File: src/rtl/seq_detect_ctrl_pkg.sv
// Shared definitions for the serial pattern detector: the state encoding and
// the default pattern length and counter width.
package seq_detect_ctrl_pkg;

    typedef enum logic [1:0] {
        ST_IDLE = 2'd0,
        ST_RUN  = 2'd1,
        ST_DONE = 2'd2
    } state_t;

    localparam int DEF_MAX_LEN = 8;
    localparam int DEF_CNT_W   = 8;

endpackage

File: src/rtl/seq_detect_ctrl_if.sv
// Configuration write channel: a valid/ready handshake carrying the pattern,
// its length, the overlap mode and the hit target.
interface seq_detect_ctrl_if
    import seq_detect_ctrl_pkg::*;
#(
    parameter int MAX_LEN = DEF_MAX_LEN,
    parameter int CNT_W   = DEF_CNT_W
);
    logic               cfg_valid;
    logic               cfg_ready;
    logic [MAX_LEN-1:0] cfg_pattern;
    logic [3:0]         cfg_len;
    logic               cfg_overlap;
    logic [CNT_W-1:0]   cfg_target;

    modport master (
        output cfg_valid, cfg_pattern, cfg_len, cfg_overlap, cfg_target,
        input  cfg_ready
    );

    modport slave (
        input  cfg_valid, cfg_pattern, cfg_len, cfg_overlap, cfg_target,
        output cfg_ready
    );
endinterface

File: src/rtl/seq_match_core.sv
// History shift register, fill counter and masked compare. o_hit reports a
// match that includes the bit being shifted in this cycle.
module seq_match_core #(
    parameter int MAX_LEN = 8
) (
    input  logic               clk,
    input  logic               rst,
    input  logic               i_clear,
    input  logic               i_shift,
    input  logic               i_din,
    input  logic [3:0]         i_len,
    input  logic [MAX_LEN-1:0] i_pattern,
    input  logic               i_overlap,
    output logic               o_hit
);
    localparam int FILL_W = $clog2(MAX_LEN + 1);

    logic [MAX_LEN-1:0] r_hist;
    logic [FILL_W-1:0]  r_fill;
    logic [MAX_LEN-1:0] w_next_hist;
    logic [FILL_W-1:0]  w_fill_inc;
    logic               w_match;

    assign w_next_hist = {r_hist[MAX_LEN-2:0], i_din};
    assign w_fill_inc  = (r_fill == FILL_W'(MAX_LEN)) ? r_fill : r_fill + 1'b1;

    // NOTE: w_match is given a value before the loop so no path leaves it unassigned (no latch).
    always_comb begin
        w_match = 1'b1;
        for (int i = 0; i < MAX_LEN; i++) begin
            if (i < int'(i_len) && w_next_hist[i] != i_pattern[i]) begin
                w_match = 1'b0;
            end
        end
    end

    assign o_hit = i_shift && w_match && (int'(w_fill_inc) >= int'(i_len));

    always_ff @(posedge clk or negedge rst) begin
        if (!rst) begin
            r_hist <= '0;
            r_fill <= '0;
        end else if (i_clear) begin
            r_hist <= '0;
            r_fill <= '0;
        end else if (i_shift) begin
            r_hist <= w_next_hist;
            // Non-overlapping mode restarts the fill so old bits cannot join the next match.
            r_fill <= (o_hit && !i_overlap) ? '0 : w_fill_inc;
        end
    end
endmodule

File: src/rtl/seq_detect_ctrl.sv
// Serial pattern detector: configuration registers, IDLE/RUN/DONE sequencing
// and a saturating hit counter around the seq_match_core compare engine.
module seq_detect_ctrl
    import seq_detect_ctrl_pkg::*;
#(
    parameter int MAX_LEN = DEF_MAX_LEN,
    parameter int CNT_W   = DEF_CNT_W
) (
    input  logic             clk,
    input  logic             rst,
    seq_detect_ctrl_if.slave cfg,
    input  logic             start,
    input  logic             abort,
    input  logic             din,
    input  logic             din_valid,
    output logic             z,
    output logic             busy,
    output logic             done,
    output logic             cfg_err,
    output logic [CNT_W-1:0] hit_count
);
    localparam logic [4:0] LEN_MAX = 5'(MAX_LEN);

    state_t             r_state;
    logic [MAX_LEN-1:0] r_pattern;
    logic [3:0]         r_len;
    logic               r_overlap;
    logic [CNT_W-1:0]   r_target;
    logic               r_cfg_err;
    logic               r_z;
    logic               r_busy;
    logic               r_done;
    logic [CNT_W-1:0]   r_hit_count;

    logic               w_clear;
    logic               w_shift;
    logic               w_hit;
    logic [CNT_W-1:0]   w_count_inc;

    assign cfg.cfg_ready = (r_state == ST_IDLE);
    assign w_clear       = (r_state == ST_IDLE) && start && !r_cfg_err;
    // Abort takes priority over a completing bit, so the bit is never shifted in.
    assign w_shift       = (r_state == ST_RUN) && din_valid && !abort;
    assign w_count_inc   = (&r_hit_count) ? r_hit_count : r_hit_count + 1'b1;

    seq_match_core #(.MAX_LEN(MAX_LEN)) u_core (
        .clk       (clk),
        .rst       (rst),
        .i_clear   (w_clear),
        .i_shift   (w_shift),
        .i_din     (din),
        .i_len     (r_len),
        .i_pattern (r_pattern),
        .i_overlap (r_overlap),
        .o_hit     (w_hit)
    );

    // NOTE: sequential state uses non-blocking assignments so every register samples pre-edge values.
    always_ff @(posedge clk or negedge rst) begin
        if (!rst) begin
            r_state     <= ST_IDLE;
            r_pattern   <= '0;
            r_len       <= 4'd1;
            r_overlap   <= 1'b0;
            r_target    <= '0;
            r_cfg_err   <= 1'b0;
            r_z         <= 1'b0;
            r_busy      <= 1'b0;
            r_done      <= 1'b0;
            r_hit_count <= '0;
        end else begin
            r_z    <= 1'b0;
            r_done <= 1'b0;
            case (r_state)
                ST_IDLE: begin
                    if (cfg.cfg_valid) begin
                        r_pattern <= cfg.cfg_pattern;
                        r_len     <= cfg.cfg_len;
                        r_overlap <= cfg.cfg_overlap;
                        r_target  <= cfg.cfg_target;
                        r_cfg_err <= (cfg.cfg_len == 4'd0) || ({1'b0, cfg.cfg_len} > LEN_MAX);
                    end
                    if (start && !r_cfg_err) begin
                        r_state     <= ST_RUN;
                        r_busy      <= 1'b1;
                        r_hit_count <= '0;
                    end
                end
                ST_RUN: begin
                    if (abort) begin
                        r_state <= ST_IDLE;
                        r_busy  <= 1'b0;
                    end else if (w_hit) begin
                        r_z         <= 1'b1;
                        r_hit_count <= w_count_inc;
                        if (r_target != '0 && w_count_inc == r_target) begin
                            r_state <= ST_DONE;
                            r_busy  <= 1'b0;
                            r_done  <= 1'b1;
                        end
                    end
                end
                ST_DONE: r_state <= ST_IDLE;
                default: begin
                    r_state <= ST_IDLE;
                    r_busy  <= 1'b0;
                end
            endcase
        end
    end

    assign z         = r_z;
    assign busy      = r_busy;
    assign done      = r_done;
    assign cfg_err   = r_cfg_err;
    assign hit_count = r_hit_count;
endmodule
File: src/flat_wrapper.sv
// flat-port wrapper written by rule: the top's interface ports become plain ports
module seq_detect_ctrl_flat import seq_detect_ctrl_pkg::*;
#(
    parameter int MAX_LEN = DEF_MAX_LEN,
    parameter int CNT_W   = DEF_CNT_W
)
  (clk, rst, start, abort, din, din_valid, z, busy, done, cfg_err, hit_count, cfg_cfg_valid, cfg_cfg_pattern, cfg_cfg_len, cfg_cfg_overlap, cfg_cfg_target, cfg_cfg_ready);
  seq_detect_ctrl_if #(.MAX_LEN(MAX_LEN), .CNT_W(CNT_W)) cfg_i ();
  input  logic clk;
  input  logic rst;
  input  logic start;
  input  logic abort;
  input  logic din;
  input  logic din_valid;
  output logic z;
  output logic busy;
  output logic done;
  output logic cfg_err;
  output logic [CNT_W-1:0] hit_count;
  input wire logic [$bits(cfg_i.cfg_valid)-1:0] cfg_cfg_valid;
  input wire logic [$bits(cfg_i.cfg_pattern)-1:0] cfg_cfg_pattern;
  input wire logic [$bits(cfg_i.cfg_len)-1:0] cfg_cfg_len;
  input wire logic [$bits(cfg_i.cfg_overlap)-1:0] cfg_cfg_overlap;
  input wire logic [$bits(cfg_i.cfg_target)-1:0] cfg_cfg_target;
  output wire logic [$bits(cfg_i.cfg_ready)-1:0] cfg_cfg_ready;
  assign cfg_i.cfg_valid = cfg_cfg_valid;
  assign cfg_i.cfg_pattern = cfg_cfg_pattern;
  assign cfg_i.cfg_len = cfg_cfg_len;
  assign cfg_i.cfg_overlap = cfg_cfg_overlap;
  assign cfg_i.cfg_target = cfg_cfg_target;
  assign cfg_cfg_ready = cfg_i.cfg_ready;
  seq_detect_ctrl #(.MAX_LEN(MAX_LEN), .CNT_W(CNT_W)) u_core (.clk(clk), .rst(rst), .cfg(cfg_i), .start(start), .abort(abort), .din(din), .din_valid(din_valid), .z(z), .busy(busy), .done(done), .cfg_err(cfg_err), .hit_count(hit_count));
endmodule
File: config.mk
export PLATFORM = asap7
export DESIGN_NAME = seq_detect_ctrl_flat
export DESIGN_NICKNAME = d
export VERILOG_FILES = /design/src/rtl/seq_detect_ctrl_pkg.sv /design/src/rtl/seq_detect_ctrl_if.sv /design/src/rtl/seq_match_core.sv /design/src/rtl/seq_detect_ctrl.sv /design/src/flat_wrapper.sv
export SDC_FILE = /design/constraint.sdc
export NUM_CORES = 1
export LEC_CHECK = 0
export ABC_AREA = 0
export ABC_CLOCK_PERIOD_IN_PS = 480
export BUFFER_PORTS_ARGS = -buffer_cell BUFx2_ASAP7_75t_R
export CAP_MARGIN = 20
export CORE_MARGIN = 1
export CORE_UTILIZATION = 57
export CORNER = TC
export DETAILED_ROUTE_END_ITERATION = 7
export PLACE_DENSITY = 0.83
export SLEW_MARGIN = 0
export SYNTH_ARGS = -nofsm -noshare
export SYNTH_HDL_FRONTEND = slang
export SYNTH_HIERARCHICAL = 1
export SYNTH_MINIMUM_KEEP_SIZE = 0
export SYNTH_SLANG_ARGS = --single-unit
File: constraint.sdc
# times in ps, capacitances in fF
create_clock -name clk -period 480 [get_ports clk]
set_input_delay 24 -clock clk [delete_from_list [all_inputs] [get_ports clk]]
set_output_delay 24 -clock clk [all_outputs]
set_load 5 [all_outputs]
File: asap7_excerpts/config.mk
# From asap7/config.mk (excerpt)
# A value set with ?= is a default, which the design's own settings replace.
export DONT_USE_CELLS          = *x1p*_ASAP7* *xp*_ASAP7*
export DONT_USE_CELLS          += SDF* ICG*
export PLACE_DENSITY ?= 0.60
export MIN_ROUTING_LAYER       ?= M2
export MIN_CLK_ROUTING_LAYER   ?= M4
export MAX_ROUTING_LAYER       ?= M7
File: asap7_excerpts/tech.lef
# From asap7/lef/asap7_tech_1x_201209.lef (excerpt)
LAYER M2
  TYPE ROUTING ;
  DIRECTION HORIZONTAL ;
  WIDTH 0.018 ;
  PITCH 0.045 0.036 ;
END M2
LAYER M3
  TYPE ROUTING ;
  DIRECTION VERTICAL ;
  PITCH 0.036 ;
  WIDTH 0.018 ;
END M3
LAYER M4
  TYPE ROUTING ;
  DIRECTION HORIZONTAL ;
  PITCH 0.048 ;
  WIDTH 0.024 ;
END M4
LAYER M5
  TYPE ROUTING ;
  DIRECTION VERTICAL ;
  PITCH 0.048 ;
  WIDTH 0.024 ;
END M5
LAYER M6
  TYPE ROUTING ;
  DIRECTION HORIZONTAL ;
  PITCH 0.064 ;
  WIDTH 0.032 ;
END M6
LAYER M7
  TYPE ROUTING ;
  DIRECTION VERTICAL ;
  PITCH 0.064 ;
  WIDTH 0.032 ;
  TYPE ROUTING ;
  DIRECTION VERTICAL ;
END M7
# From asap7/lef/asap7sc7p5t_28_R_1x_220121a.lef (excerpt)
SITE asap7sc7p5t
  CLASS CORE ;
  SIZE 0.054 BY 0.270 ;
END asap7sc7p5t
File: asap7_excerpts/setRC.tcl
# From asap7/setRC.tcl (excerpt)
# kohm/um and fF/um, for estimates until the routed wires are extracted.
set_layer_rc -layer M2 -resistance 4.62311E-02 -capacitance 1.84542E-01
set_layer_rc -layer M3 -resistance 3.63251E-02 -capacitance 1.53955E-01
set_layer_rc -layer M4 -resistance 2.03083E-02 -capacitance 1.89434E-01
set_layer_rc -layer M5 -resistance 1.93005E-02 -capacitance 1.71593E-01
set_layer_rc -layer M6 -resistance 1.18619E-02 -capacitance 1.76146E-01
set_layer_rc -layer M7 -resistance 1.25311E-02 -capacitance 1.47030E-01
set_wire_rc -signal -resistance 3.23151E-02 -capacitance 1.73323E-01
set_wire_rc -clock -resistance 5.13971E-02 -capacitance 1.44549E-01
File: asap7_excerpts/cells.lib
/* Parts of the Liberty data used for synthesis and timing (excerpt, values as in the source).
   Cells: for some kinds of gate, the type with the most total area after synthesis. It also covers
   part of the worst setup path after synthesis. Some of that path's arcs have their delay table,
   with only the index points near the path's slews and loads. Of an arc's conditions, only those
   that set its delay on the path are kept. Further tables are examples, with their first few index
   points only. Units and nominal conditions, the same in each file, are given once. Other cells,
   attributes and tables are omitted. */
/* asap7/lib/NLDM/asap7sc7p5t_AO_RVT_TT_nldm_211120.lib.gz */
library (asap7sc7p5t_AO_RVT_TT_nldm_211120) {
  delay_model : table_lookup;
  capacitive_load_unit (1,ff);
  leakage_power_unit : "1pW";
  time_unit : "1ps";
  voltage_unit : "1V";
  nom_temperature : 25;
  nom_voltage : 0.7;
  operating_conditions (PVT_0P7V_25C) {
    process : 1;
    temperature : 25;
    voltage : 0.7;
  }
  lu_table_template (delay_template_7x7_x1) {
    variable_1 : input_net_transition;
    variable_2 : total_output_net_capacitance;
  }
  power_lut_template (power_template_7x7_x1) {
    variable_1 : input_transition_time;
    variable_2 : total_output_net_capacitance;
  }
  cell (AO21x1_ASAP7_75t_R) {
    area : 0.08748;
    leakage_power () {
      value : 121.333;
    }
    pin (Y) {
      direction : output;
      function : "(A1 * A2) + (B)";
      timing () {
        related_pin : "A1";
        timing_sense : positive_unate;
        timing_type : combinational;
        cell_fall (delay_template_7x7_x1) {
          index_1 ("10, 20");
          index_2 ("0.72, 1.44, 2.88");
          values ( \
            "21.1685, 24.2102, 29.479", \
            "24.4273, 27.4572, 32.7291" \
          );
        }
      }
      internal_power () {
        related_pin : "B";
        when : "(!A1 * !A2)";
        rise_power (power_template_7x7_x1) {
          index_1 ("5, 10");
          index_2 ("0.72, 1.44, 2.88");
          values ( \
            "0.101072, 0.105126, 0.108445", \
            "0.096912, 0.100737, 0.104178" \
          );
        }
      }
    }
    pin (A1) {
      direction : input;
      capacitance : 0.556025;
      rise_capacitance : 0.556025;
      fall_capacitance : 0.547479;
    }
    pin (A2) {
      direction : input;
      capacitance : 0.57002;
      rise_capacitance : 0.57002;
      fall_capacitance : 0.56961;
    }
    pin (B) {
      direction : input;
      capacitance : 0.570737;
      rise_capacitance : 0.56451;
      fall_capacitance : 0.570737;
    }
  }
}
/* asap7/lib/NLDM/asap7sc7p5t_INVBUF_RVT_TT_nldm_220122.lib.gz */
library (asap7sc7p5t_INVBUF_RVT_TT_nldm_211120) {
  lu_table_template (delay_template_7x7_x1) {
    variable_1 : input_net_transition;
    variable_2 : total_output_net_capacitance;
  }
  cell (INVx1_ASAP7_75t_R) {
    area : 0.04374;
    leakage_power () {
      value : 51.1588;
    }
    pin (Y) {
      direction : output;
      function : "!A";
      timing () {
        related_pin : "A";
        timing_sense : negative_unate;
        timing_type : combinational;
        cell_fall (delay_template_7x7_x1) {
          index_1 ("40, 80, 160");
          index_2 ("2.88, 5.76, 11.52");
          values ( \
            "24.5832, 35.049, 53.655", \
            "33.1966, 47.1425, 68.0362", \
            "44.3655, 63.7283, 92.1292" \
          );
        }
      }
    }
    pin (A) {
      direction : input;
      capacitance : 0.619928;
      rise_capacitance : 0.619928;
      fall_capacitance : 0.619647;
    }
  }
}
/* asap7/lib/NLDM/asap7sc7p5t_OA_RVT_TT_nldm_211120.lib.gz */
library (asap7sc7p5t_OA_RVT_TT_nldm_211120) {
  lu_table_template (delay_template_7x7_x1) {
    variable_1 : input_net_transition;
    variable_2 : total_output_net_capacitance;
  }
  cell (OA211x2_ASAP7_75t_R) {
    area : 0.11664;
    pin (Y) {
      direction : output;
      function : "(A1 * B * C) + (A2 * B * C)";
      timing () {
        related_pin : "C";
        timing_sense : positive_unate;
        timing_type : combinational;
        when : "(A1 * A2 * B)";
        cell_fall (delay_template_7x7_x1) {
          index_1 ("5, 10, 20, 40");
          index_2 ("1.44, 2.88, 5.76, 11.52");
          values ( \
            "37.0058, 41.0607, 47.5157, 58.1901", \
            "38.6479, 42.7264, 49.1665, 59.8445", \
            "42.104, 46.1781, 52.5883, 63.3702", \
            "49.774, 53.8421, 60.2916, 71.0875" \
          );
        }
      }
    }
    pin (A1) {
      direction : input;
      capacitance : 0.488092;
      rise_capacitance : 0.483123;
      fall_capacitance : 0.488092;
    }
    pin (A2) {
      direction : input;
      capacitance : 0.516908;
      rise_capacitance : 0.516651;
      fall_capacitance : 0.516908;
    }
    pin (B) {
      direction : input;
      capacitance : 0.393812;
      rise_capacitance : 0.393812;
      fall_capacitance : 0.387549;
    }
    pin (C) {
      direction : input;
      capacitance : 0.404454;
      rise_capacitance : 0.404454;
      fall_capacitance : 0.395856;
    }
  }
}
/* asap7/lib/NLDM/asap7sc7p5t_SEQ_RVT_TT_nldm_220123.lib */
library (asap7sc7p5t_SEQ_RVT_TT_nldm_220123) {
  lu_table_template (delay_template_7x7) {
    variable_1 : input_net_transition;
    variable_2 : total_output_net_capacitance;
  }
  power_lut_template (passive_power_template_7x1) {
    variable_1 : input_transition_time;
  }
  cell (DFFASRHQNx1_ASAP7_75t_R) {
    area : 0.37908;
    leakage_power () {
      value : 288.555;
    }
    pin (QN) {
      direction : output;
      function : "IQN";
      timing () {
        related_pin : "CLK";
        timing_sense : non_unate;
        timing_type : rising_edge;
        cell_fall (delay_template_7x7) {
          index_1 ("5, 10");
          index_2 ("2.88, 5.76");
          values ( \
            "67.2161, 80.6453", \
            "68.9454, 82.3745" \
          );
        }
      }
    }
    pin (CLK) {
      direction : input;
      capacitance : 0.462899;
      rise_capacitance : 0.462899;
      fall_capacitance : 0.461096;
      internal_power () {
        when : "(!D * !RESETN * !SETN * !QN)";
        rise_power (passive_power_template_7x1) {
          index_1 ("5, 10");
          values ( \
            "0.267014, 0.264108" \
          );
        }
      }
    }
    pin (D) {
      direction : input;
      capacitance : 0.561679;
      rise_capacitance : 0.561679;
      fall_capacitance : 0.558755;
    }
    pin (RESETN) {
      direction : input;
      capacitance : 0.73979;
      rise_capacitance : 0.73979;
      fall_capacitance : 0.737324;
    }
    pin (SETN) {
      direction : input;
      capacitance : 1.07945;
      rise_capacitance : 1.07724;
      fall_capacitance : 1.07945;
    }
    ff (IQN,IQNN) {
      clear : "!SETN";
      clocked_on : "CLK";
      next_state : "!D";
      preset : "!RESETN";
    }
  }
}
/* asap7/lib/NLDM/asap7sc7p5t_SIMPLE_RVT_TT_nldm_211120.lib.gz */
library (asap7sc7p5t_SIMPLE_RVT_TT_nldm_211120) {
  lu_table_template (delay_template_7x7_x1) {
    variable_1 : input_net_transition;
    variable_2 : total_output_net_capacitance;
  }
  cell (AND3x1_ASAP7_75t_R) {
    area : 0.08748;
    pin (Y) {
      direction : output;
      function : "(A * B * C)";
      timing () {
        related_pin : "C";
        timing_sense : positive_unate;
        timing_type : combinational;
        cell_rise (delay_template_7x7_x1) {
          index_1 ("5, 10");
          index_2 ("0.72, 1.44, 2.88");
          values ( \
            "23.3016, 27.0503, 33.5195", \
            "24.2844, 28.0267, 34.4878" \
          );
        }
      }
    }
    pin (A) {
      direction : input;
      capacitance : 0.589755;
      rise_capacitance : 0.589102;
      fall_capacitance : 0.589755;
    }
    pin (B) {
      direction : input;
      capacitance : 0.553015;
      rise_capacitance : 0.553015;
      fall_capacitance : 0.541101;
    }
    pin (C) {
      direction : input;
      capacitance : 0.55229;
      rise_capacitance : 0.55229;
      fall_capacitance : 0.539277;
    }
  }
  cell (OR3x2_ASAP7_75t_R) {
    area : 0.10206;
    pin (Y) {
      direction : output;
      function : "(A) + (B) + (C)";
      timing () {
        related_pin : "A";
        timing_sense : positive_unate;
        timing_type : combinational;
        cell_fall (delay_template_7x7_x1) {
          index_1 ("40, 80, 160");
          index_2 ("1.44, 2.88, 5.76");
          values ( \
            "42.4764, 46.6006, 53.2146", \
            "52.5045, 56.7362, 63.5344", \
            "66.9713, 71.4375, 78.422" \
          );
        }
      }
    }
    pin (A) {
      direction : input;
      capacitance : 0.59146;
      rise_capacitance : 0.59146;
      fall_capacitance : 0.590717;
    }
    pin (B) {
      direction : input;
      capacitance : 0.551112;
      rise_capacitance : 0.539741;
      fall_capacitance : 0.551112;
    }
    pin (C) {
      direction : input;
      capacitance : 0.58047;
      rise_capacitance : 0.568895;
      fall_capacitance : 0.58047;
    }
  }
  cell (XNOR2x1_ASAP7_75t_R) {
    area : 0.17496;
    pin (Y) {
      direction : output;
      function : "(A * B) + (!A * !B)";
      timing () {
        related_pin : "B";
        timing_sense : positive_unate;
        timing_type : combinational;
        when : "A";
        cell_fall (delay_template_7x7_x1) {
          index_1 ("10, 20");
          index_2 ("1.44, 2.88, 5.76");
          values ( \
            "21.5968, 26.0556, 34.4887", \
            "25.1206, 29.5674, 38.0097" \
          );
        }
      }
    }
    pin (A) {
      direction : input;
      capacitance : 1.51956;
      rise_capacitance : 1.48636;
      fall_capacitance : 1.51956;
    }
    pin (B) {
      direction : input;
      capacitance : 1.51635;
      rise_capacitance : 1.50544;
      fall_capacitance : 1.51635;
    }
  }
}
Word level (Yosys, flattened, before mapping)
Index checks and enable logic that the tools add are counted.
{"block": "word_totals", "reg_bits": 46, "latch_bits": 0, "mem_bits_rw": 0, "romBits": 0, "out_inout_bits": 13, "wordCells": 109, "mem_count": 0}
{"block": "classes", "addsub": 2, "multipliers": 0, "div_mod_pow": 0, "n_lt_le_gt_ge": 10, "n_eq_ne": 17, "shift": 0, "mux": 36, "bitwise": 1, "n_reduce_logical": 31}
{"cell": "8-bit 2-to-1 mux", "count": 4}
{"cell": "1-bit 2-to-1 mux", "count": 19}
{"cell": "1-bit logical AND", "count": 17}
{"cell": "3-bit by 4-bit less-than comparator with 1-bit output, first input constant", "count": 4}
{"cell": "4-bit 2-to-1 mux", "count": 4}
{"cell": "8-bit case mux with 2 select lines", "count": 1}
{"cell": "7-bit 2-to-1 mux", "count": 2}
{"cell": "8-bit by 1-bit adder with 8-bit output, second input constant", "count": 1}
{"cell": "8-bit equality test", "count": 1}
{"cell": "1-bit by 4-bit less-than comparator with 1-bit output, first input constant", "count": 2}
{"cell": "2-bit by 4-bit less-than comparator with 1-bit output, first input constant", "count": 2}
{"cell": "2-bit 2-to-1 mux", "count": 4}
{"cell": "1-bit inequality test", "count": 8}
{"cell": "4-bit AND reduction", "count": 2}
{"cell": "8-bit AND reduction", "count": 1}
{"cell": "8-bit nonzero test", "count": 1}
{"cell": "4-bit by 1-bit adder with 4-bit output, second input constant", "count": 1}
{"cell": "4-bit equality test, second input constant", "count": 1}
{"cell": "4-bit greater-or-equal comparator", "count": 1}
{"cell": "4-bit > comparator, second input constant", "count": 1}
{"cell": "4-bit logical NOT", "count": 1}
{"cell": "2-bit by 1-bit inequality test with 1-bit output, second input constant", "count": 2}
{"cell": "2-bit case mux with 2 select lines", "count": 1}
{"cell": "2-bit nonzero test", "count": 2}
{"cell": "other kinds (12)", "count": 14}

Logic depth before layout (Yosys ltp)
{"block": "depth", "word_depth": 16, "depth_mapped": 11}

Cells and area by module
The synthesis kept the hierarchy.
{"module": "seq_detect_ctrl", "n_inst": 1, "cells_each": 209, "area_per_inst_um2": 29.233, "seq_area_each_um2": 13.268}
{"module": "seq_match_core", "n_inst": 1, "cells_each": 93, "area_per_inst_um2": 12.203, "seq_area_each_um2": 4.170}

Least setup slack after synthesis
No wires, ideal clock.
{"block": "synth_timing", "kind": "flip-flop to flip-flop", "start": "reg u_core.u_core.r_fill[0]", "end": "reg u_core.r_hit_count[1] (netlist: u_core/hit_count[1])", "setup_time_ps": 20.7, "arrival_time_ps": 405.5, "t_required_ps": 459.3, "setup_slack_ps": 53.9, "path_stages_with_launch": 11, "synth_period_minus_slack_ps": 426.1, "cell_sequence": "DFFASRHQNx1 OR3x2 XNOR2x1 AO21x1 OA211x2 OA211x2 NAND2x1 INVx1 NAND2x1 OR3x1 AND3x1"}
{"block": "synth_between", "elab_chain_len": 6}
{"item": "start: declaration", "line_no": "seq_match_core.sv:19", "text": "logic [FILL_W-1:0] r_fill;"}
{"item": "start signal: assignment", "line_no": "seq_match_core.sv:49", "text": "r_fill <= (o_hit && !i_overlap) ? '0 : w_fill_inc;"}
{"item": "4-bit by 1-bit adder with 4-bit output or 4-bit equality test (tied branches)", "line_no": "seq_match_core.sv:25", "text": "assign w_fill_inc = (r_fill == FILL_W'(MAX_LEN)) ? r_fill : r_fill + 1'b1;"}
{"item": "4-bit 2-to-1 mux (*)", "line_no": "seq_match_core.sv:25"}
{"item": "4-bit greater-or-equal comparator (*)", "line_no": "seq_match_core.sv:37", "text": "assign o_hit = i_shift && w_match && (int'(w_fill_inc) >= int'(i_len));"}
{"item": "1-bit logical AND (*)", "line_no": "seq_match_core.sv:37"}
{"item": "named net u_core.w_hit", "line_no": "seq_detect_ctrl.sv:37", "text": "logic w_hit;"}
{"item": "2-bit by 1-bit inequality test with 1-bit output (no line) (*)"}
{"item": "4-bit AND reduction (no line) (*)"}
{"item": "end signal: assignment", "line_no": "seq_detect_ctrl.sv:95", "text": "r_hit_count <= w_count_inc;"}
{"item": "end: declaration", "line_no": "seq_detect_ctrl.sv:33", "text": "logic [CNT_W-1:0] r_hit_count;"}
The timed path passes the listed nets; every way through them passes the cells marked *.
A chain may end at the register's enable or synchronous reset.

Worst setup path in the final report
{"block": "layout_timing", "start": "reg u_core.r_state[0]", "end": "reg u_core.r_hit_count[1] (netlist: u_core/hit_count[1])"}
{"block": "layout_between", "elab_chain_len": 7}
{"item": "start: declaration", "line_no": "seq_detect_ctrl.sv:24", "text": "state_t r_state;"}
{"item": "start signal: assignment", "line_no": "seq_detect_ctrl.sv:61", "text": "r_state <= ST_IDLE;"}
{"item": "start signal: assignment", "line_no": "seq_detect_ctrl.sv:84", "text": "r_state <= ST_RUN;"}
{"item": "start signal: assignment", "line_no": "seq_detect_ctrl.sv:91", "text": "r_state <= ST_IDLE;"}
{"item": "2-bit by 1-bit equality test with 1-bit output", "line_no": "seq_detect_ctrl.sv:43", "text": "assign w_shift = (r_state == ST_RUN) && din_valid && !abort;"}
{"item": "1-bit logical AND (2 in a row)", "line_no": "seq_detect_ctrl.sv:43"}
{"item": "named net u_core.w_shift", "line_no": "seq_detect_ctrl.sv:36", "text": "logic w_shift;"}
{"item": "1-bit logical AND (2 in a row)", "line_no": "seq_match_core.sv:37"}
{"item": "named net u_core.w_hit", "line_no": "seq_detect_ctrl.sv:37"}
{"item": "2-bit by 1-bit inequality test with 1-bit output (no line)"}
{"item": "4-bit AND reduction (no line)"}
The timed path passes the listed nets, and every way through them passes these cells.

Cells and area after synthesis, for the excerpt's cell types
{"lib_cell": "DFFASRHQNx1", "count": 46, "area_um2": 17.438}
{"lib_cell": "AO21x1", "count": 30, "area_um2": 2.624}
{"lib_cell": "INVx1", "count": 51, "area_um2": 2.231}
{"lib_cell": "OA211x2", "count": 13, "area_um2": 1.516}
{"lib_cell": "AND3x1", "count": 7, "area_um2": 0.612}
{"lib_cell": "OR3x2", "count": 2, "area_um2": 0.204}
{"lib_cell": "XNOR2x1", "count": 1, "area_um2": 0.175}
{"lib_cell": "types not in the excerpt (33)", "count": 152, "area_um2": 16.636}
{"lib_cell": "all cells", "count": 302, "area_um2": 41.436}

Cell delays on the worst setup path before layout
No wires, ideal clock.
{"block": "synth_launch", "kind": "flip-flop to flip-flop", "launch_clock_arrival_ps": 0.0}
{"lib_cell": "DFFASRHQNx1", "pins": "CLK -> QN", "edges": "rise -> fall", "in_slew_ps": 0.0, "fanout": 7, "load_cap_fF": 4.28, "cell_delay_ps": 72.0}
{"lib_cell": "OR3x2", "pins": "A -> Y", "edges": "fall -> fall", "in_slew_ps": 47.1, "fanout": 3, "load_cap_fF": 2.59, "cell_delay_ps": 47.5}
{"lib_cell": "XNOR2x1", "pins": "B -> Y", "edges": "fall -> fall", "in_slew_ps": 19.0, "fanout": 4, "load_cap_fF": 1.94, "cell_delay_ps": 26.3}
{"lib_cell": "AO21x1", "pins": "A1 -> Y", "edges": "fall -> fall", "in_slew_ps": 19.1, "fanout": 1, "load_cap_fF": 0.40, "cell_delay_ps": 22.8}
{"lib_cell": "OA211x2", "pins": "C -> Y", "edges": "fall -> fall", "in_slew_ps": 7.9, "fanout": 4, "load_cap_fF": 4.47, "cell_delay_ps": 45.6}
{"lib_cell": "OA211x2", "pins": "C -> Y", "edges": "fall -> fall", "in_slew_ps": 25.7, "fanout": 2, "load_cap_fF": 1.57, "cell_delay_ps": 44.7}
{"lib_cell": "NAND2x1", "pins": "A -> Y", "edges": "fall -> rise", "in_slew_ps": 16.1, "fanout": 8, "load_cap_fF": 6.42, "cell_delay_ps": 37.2}
{"lib_cell": "INVx1", "pins": "A -> Y", "edges": "rise -> fall", "in_slew_ps": 63.0, "fanout": 8, "load_cap_fF": 4.86, "cell_delay_ps": 38.1}
{"lib_cell": "NAND2x1", "pins": "A -> Y", "edges": "fall -> rise", "in_slew_ps": 45.1, "fanout": 3, "load_cap_fF": 1.64, "cell_delay_ps": 27.5}
{"lib_cell": "OR3x1", "pins": "C -> Y", "edges": "rise -> rise", "in_slew_ps": 29.3, "fanout": 1, "load_cap_fF": 0.55, "cell_delay_ps": 20.5}
{"lib_cell": "AND3x1", "pins": "C -> Y", "edges": "rise -> rise", "in_slew_ps": 8.9, "fanout": 1, "load_cap_fF": 0.56, "cell_delay_ps": 23.2}
{"block": "synth_path_end", "arrival_time_ps": 405.5, "t_required_ps": 459.3, "setup_slack_ps": 53.9}

==> flow_summary.yaml <==
power_and_ir_drop:
  p_int_mw: 0.237
  peakVddDrop_mv: 1.93
  power_density_mw_per_mm2: 7590
  swShare_pct: 37.3
  seqPwrFrac_pct: 40.0
  power.total_mw: 0.377
  p_comb_share_pct: 43.5
  p_clk_share_pct: 16.5
  leakagePower_nw: 34.6
  switching_power_mw: 0.141
logic_synthesis:
  synth_area_leaders: "DFFASRHQNx1, AO21x1, INVx1"
  ys_warn_count: 34
  ys_async_sr_fraction_pct: 100
  ys_ff_latch: 46
  synth_cell_types: 40
  synth_top_area_share_pct: 42.1
  syn_area_per_cell_um2: 0.137
  synthTopCellsByCount: "INVx1, DFFASRHQNx1, AO21x1"
  synth_area_um2: 41.4
  ys.flop_type: "DFFASRHQNx1"
  yosysSeqAreaShare_pct: 42.1
  yosysMostFrequentCell: "INVx1"
  netlist_instances: 302
  synth_area_leader_cell: "DFFASRHQNx1"
hold_path:
  hold_class: "in2reg"
  holdPathStages: 4
clocking:
  clock_path_buffers: 2
  cts.sinks: 46
  cts_root_buf: "BUFx2"
  numCtsBuffers: 5
  cts.clk_slew.worst_paths_ps: 43
  htreeDepth: 2
  post-cts-setup-buffers: 0
  clk_latency_ps: 59
  cts_tree: "done"
drt:
  final_antenna_net_count: 0
  vias_per_cell: 6.55
  routed_wl_um: 780
  drcViolationCount: 0
  dr_wl_m4_um: 81
  wl_per_cell_um: 1.65
  wl_m2_um: 290
  wl_m3_um: 392
  vias: 3092
  dr.pass1.iters: 3
  drt_iter0_drc: 62
die:
  num_io_pins: 41
  core_um2: 71.0
  num_rows: 31
  die_w_um: 10.5
  initial_core_util_pct: 58.4
  dieArea_um2: 111
  dieHeight_um: 10.5
placed_design:
  place_hpwl_um: 567
  dp_slack_ps: 55.5
  post_dp_cell_area_um2: 46.9
  place_congestion: 0.605
  io_buffers: 40
status:
  status: "finished clean"
sta:
  max_freq_ghz: 2.29
  hold_viol_final: 0
  slew_viol_final: 0
  rsz0062_at_grt: "no"
  setup_tns_ps: 0
  fin_crit_ps: 436
  setup_ws_ps: 43.5
  worst_slew_pin_slew_ps: 205
  setup_viol: 0
  period_share_pct: 90.9
  fin_skew_ps: 7.51
  max-slew-margin-rel_pct: 35.8
layout:
  nets: 437
  n_fill_cell: 391
  design_area_um2: 49.7
  antenna_cells: 0
  drive_gt1_share_pct: 39.0
  syn_to_final_growth_pct: 20.0
  utilization_pct: 70.1
setup_path:
  cp_max_fo: 13
  arrival_ps: 478
  crit_type: "reg2reg"
  worst_ep_required_time_ps: 521
  cp-end-kind: "flip-flop"
  crit_path_start_kind: "flip-flop"
  worst_r2r_path_depth: 11
global_routing:
  gr-total-overflow: 0
  gr-usage-all-layers_pct: 8.98
  grt_pass1_wl_mm: 1.30
  grt_max_degree: 47
  grt_pass1_vias: 2963
flow_run:
  max_cap_viol_count: 0
==> per-layer routing <==
metal | up-vias | part of all wire, % | track usage, %
M7 | - | 0 | 0
M1 | 1178 | - | -
M6 | 0 | 0 | 0
M4 | 23 | 10 | 2.98
M3 | 206 | 50 | 18.0
M5 | 0 | 1.9 | 2.10
M2 | 1685 | 37 | 20.8
==> what timing repair did <==
| action | 4_1_cts | 5_1_grt |
|---|---|---|
| hold endpoints to repair | 22 | 1 |
| endpoints found under the setup margin | 0 | 0 |
| hold buffers | 27 | 1 |
| gates resized for setup | 0 | 0 |
==> flip-flops by register name, indices dropped and copies added (netlist names), 2 cells and up <==
register	count
u_core/u_core/r_hist	7
u_core/r_state	2
u_core/r_pattern	8
u_core/u_core/r_fill	4
u_core/r_target	8
u_core/r_len	4
u_core/hit_count	8
==> critical path, cell delays in order (launching register included) <==
cell and delay (ps):
DFFASRHQNx1 74, INVx1 12, AND3x1 25, AND2x2 42
OA211x2 50, OA211x2 46, OA211x2 46, NAND2x1 18
INVx1 29, NAND2x1 30, OR3x1 22, AND3x1 24
==> power groups by stage <==
stage / Combinational, mW / Sequential (mW) / Clock, mW
after CTS: 0.164 / 0.151 / 0.0622
after detailed placement: 0.160 / 0.154 / 0
final: 0.164 / 0.151 / 0.0622
after global routing: 0.172 / 0.153 / 0.0655
after floorplan: 0.140 / 0.151 / 0
after global placement: 0.158 / 0.154 / 0
==> per-stage QoR <==
step                hold slack, ps  cells
CTS                          0.932    471
floorplan                    -2.67    346
finish                        7.31    472
detailed placement            49.2    436
global route                  4.24    472
global placement              48.5    436
==> layout by cell type (no fill, tap or decap), drive strengths merged, types with 5 or more instances in the layout <==
cell       count
BUF           76
AND3           7
OR2            5
TIEHI         46
AO32           7
AND2          22
XNOR2          8
OR4            5
AO21          30
INV           53
OA211         13
OR3           13
NOR2          12
DFFASRHQN     46
OA21          13
NAND2         20
XOR2           7
==> cells by family after synthesis <==
logic type / synth area share (%)
buffers and inverters: 8.62
DFF: 42.1
AOI/OAI and AO/OA: 22.0
and+or+nand+nor: 21.2
other: 0.211
xor gates and xnor gates: 5.84
==> path summary, 6_finish.rpt <==
check                                        from                  end  slack, ps
worst max-delay path            u_core/r_state[0]  u_core/hit_count[1]         44
worst min-delay path                        abort    u_core/r_state[0]          7
worst max register to register  u_core/r_state[0]  u_core/hit_count[1]         44
worst min register to register   u_core/r_overlap     u_core/r_overlap         70
max in group asynchronous                     rst      u_core/r_len[0]        379
min in group asynchronous                     rst      u_core/r_len[1]         11
==> layout make-up <==
cell class | count | area (um^2) | share of cell area (%)
Multi-Input combinational cell | 189 | 20.3 | 40.9
Sequential cell | 46 | 17.4 | 35.1
Timing Repair Buffer | 70 | 5.13 | 10.3
Inverter | 51 | 2.23 | 4.49
Tie cell | 46 | 2.01 | 4.05
Tap cell | 62 | 1.81 | 3.64
Clock buffer | 6 | 0.569 | 1.14
Clock inverter | 2 | 0.190 | 0.381
No activity file was read; power rests on OpenSTA's default activity.
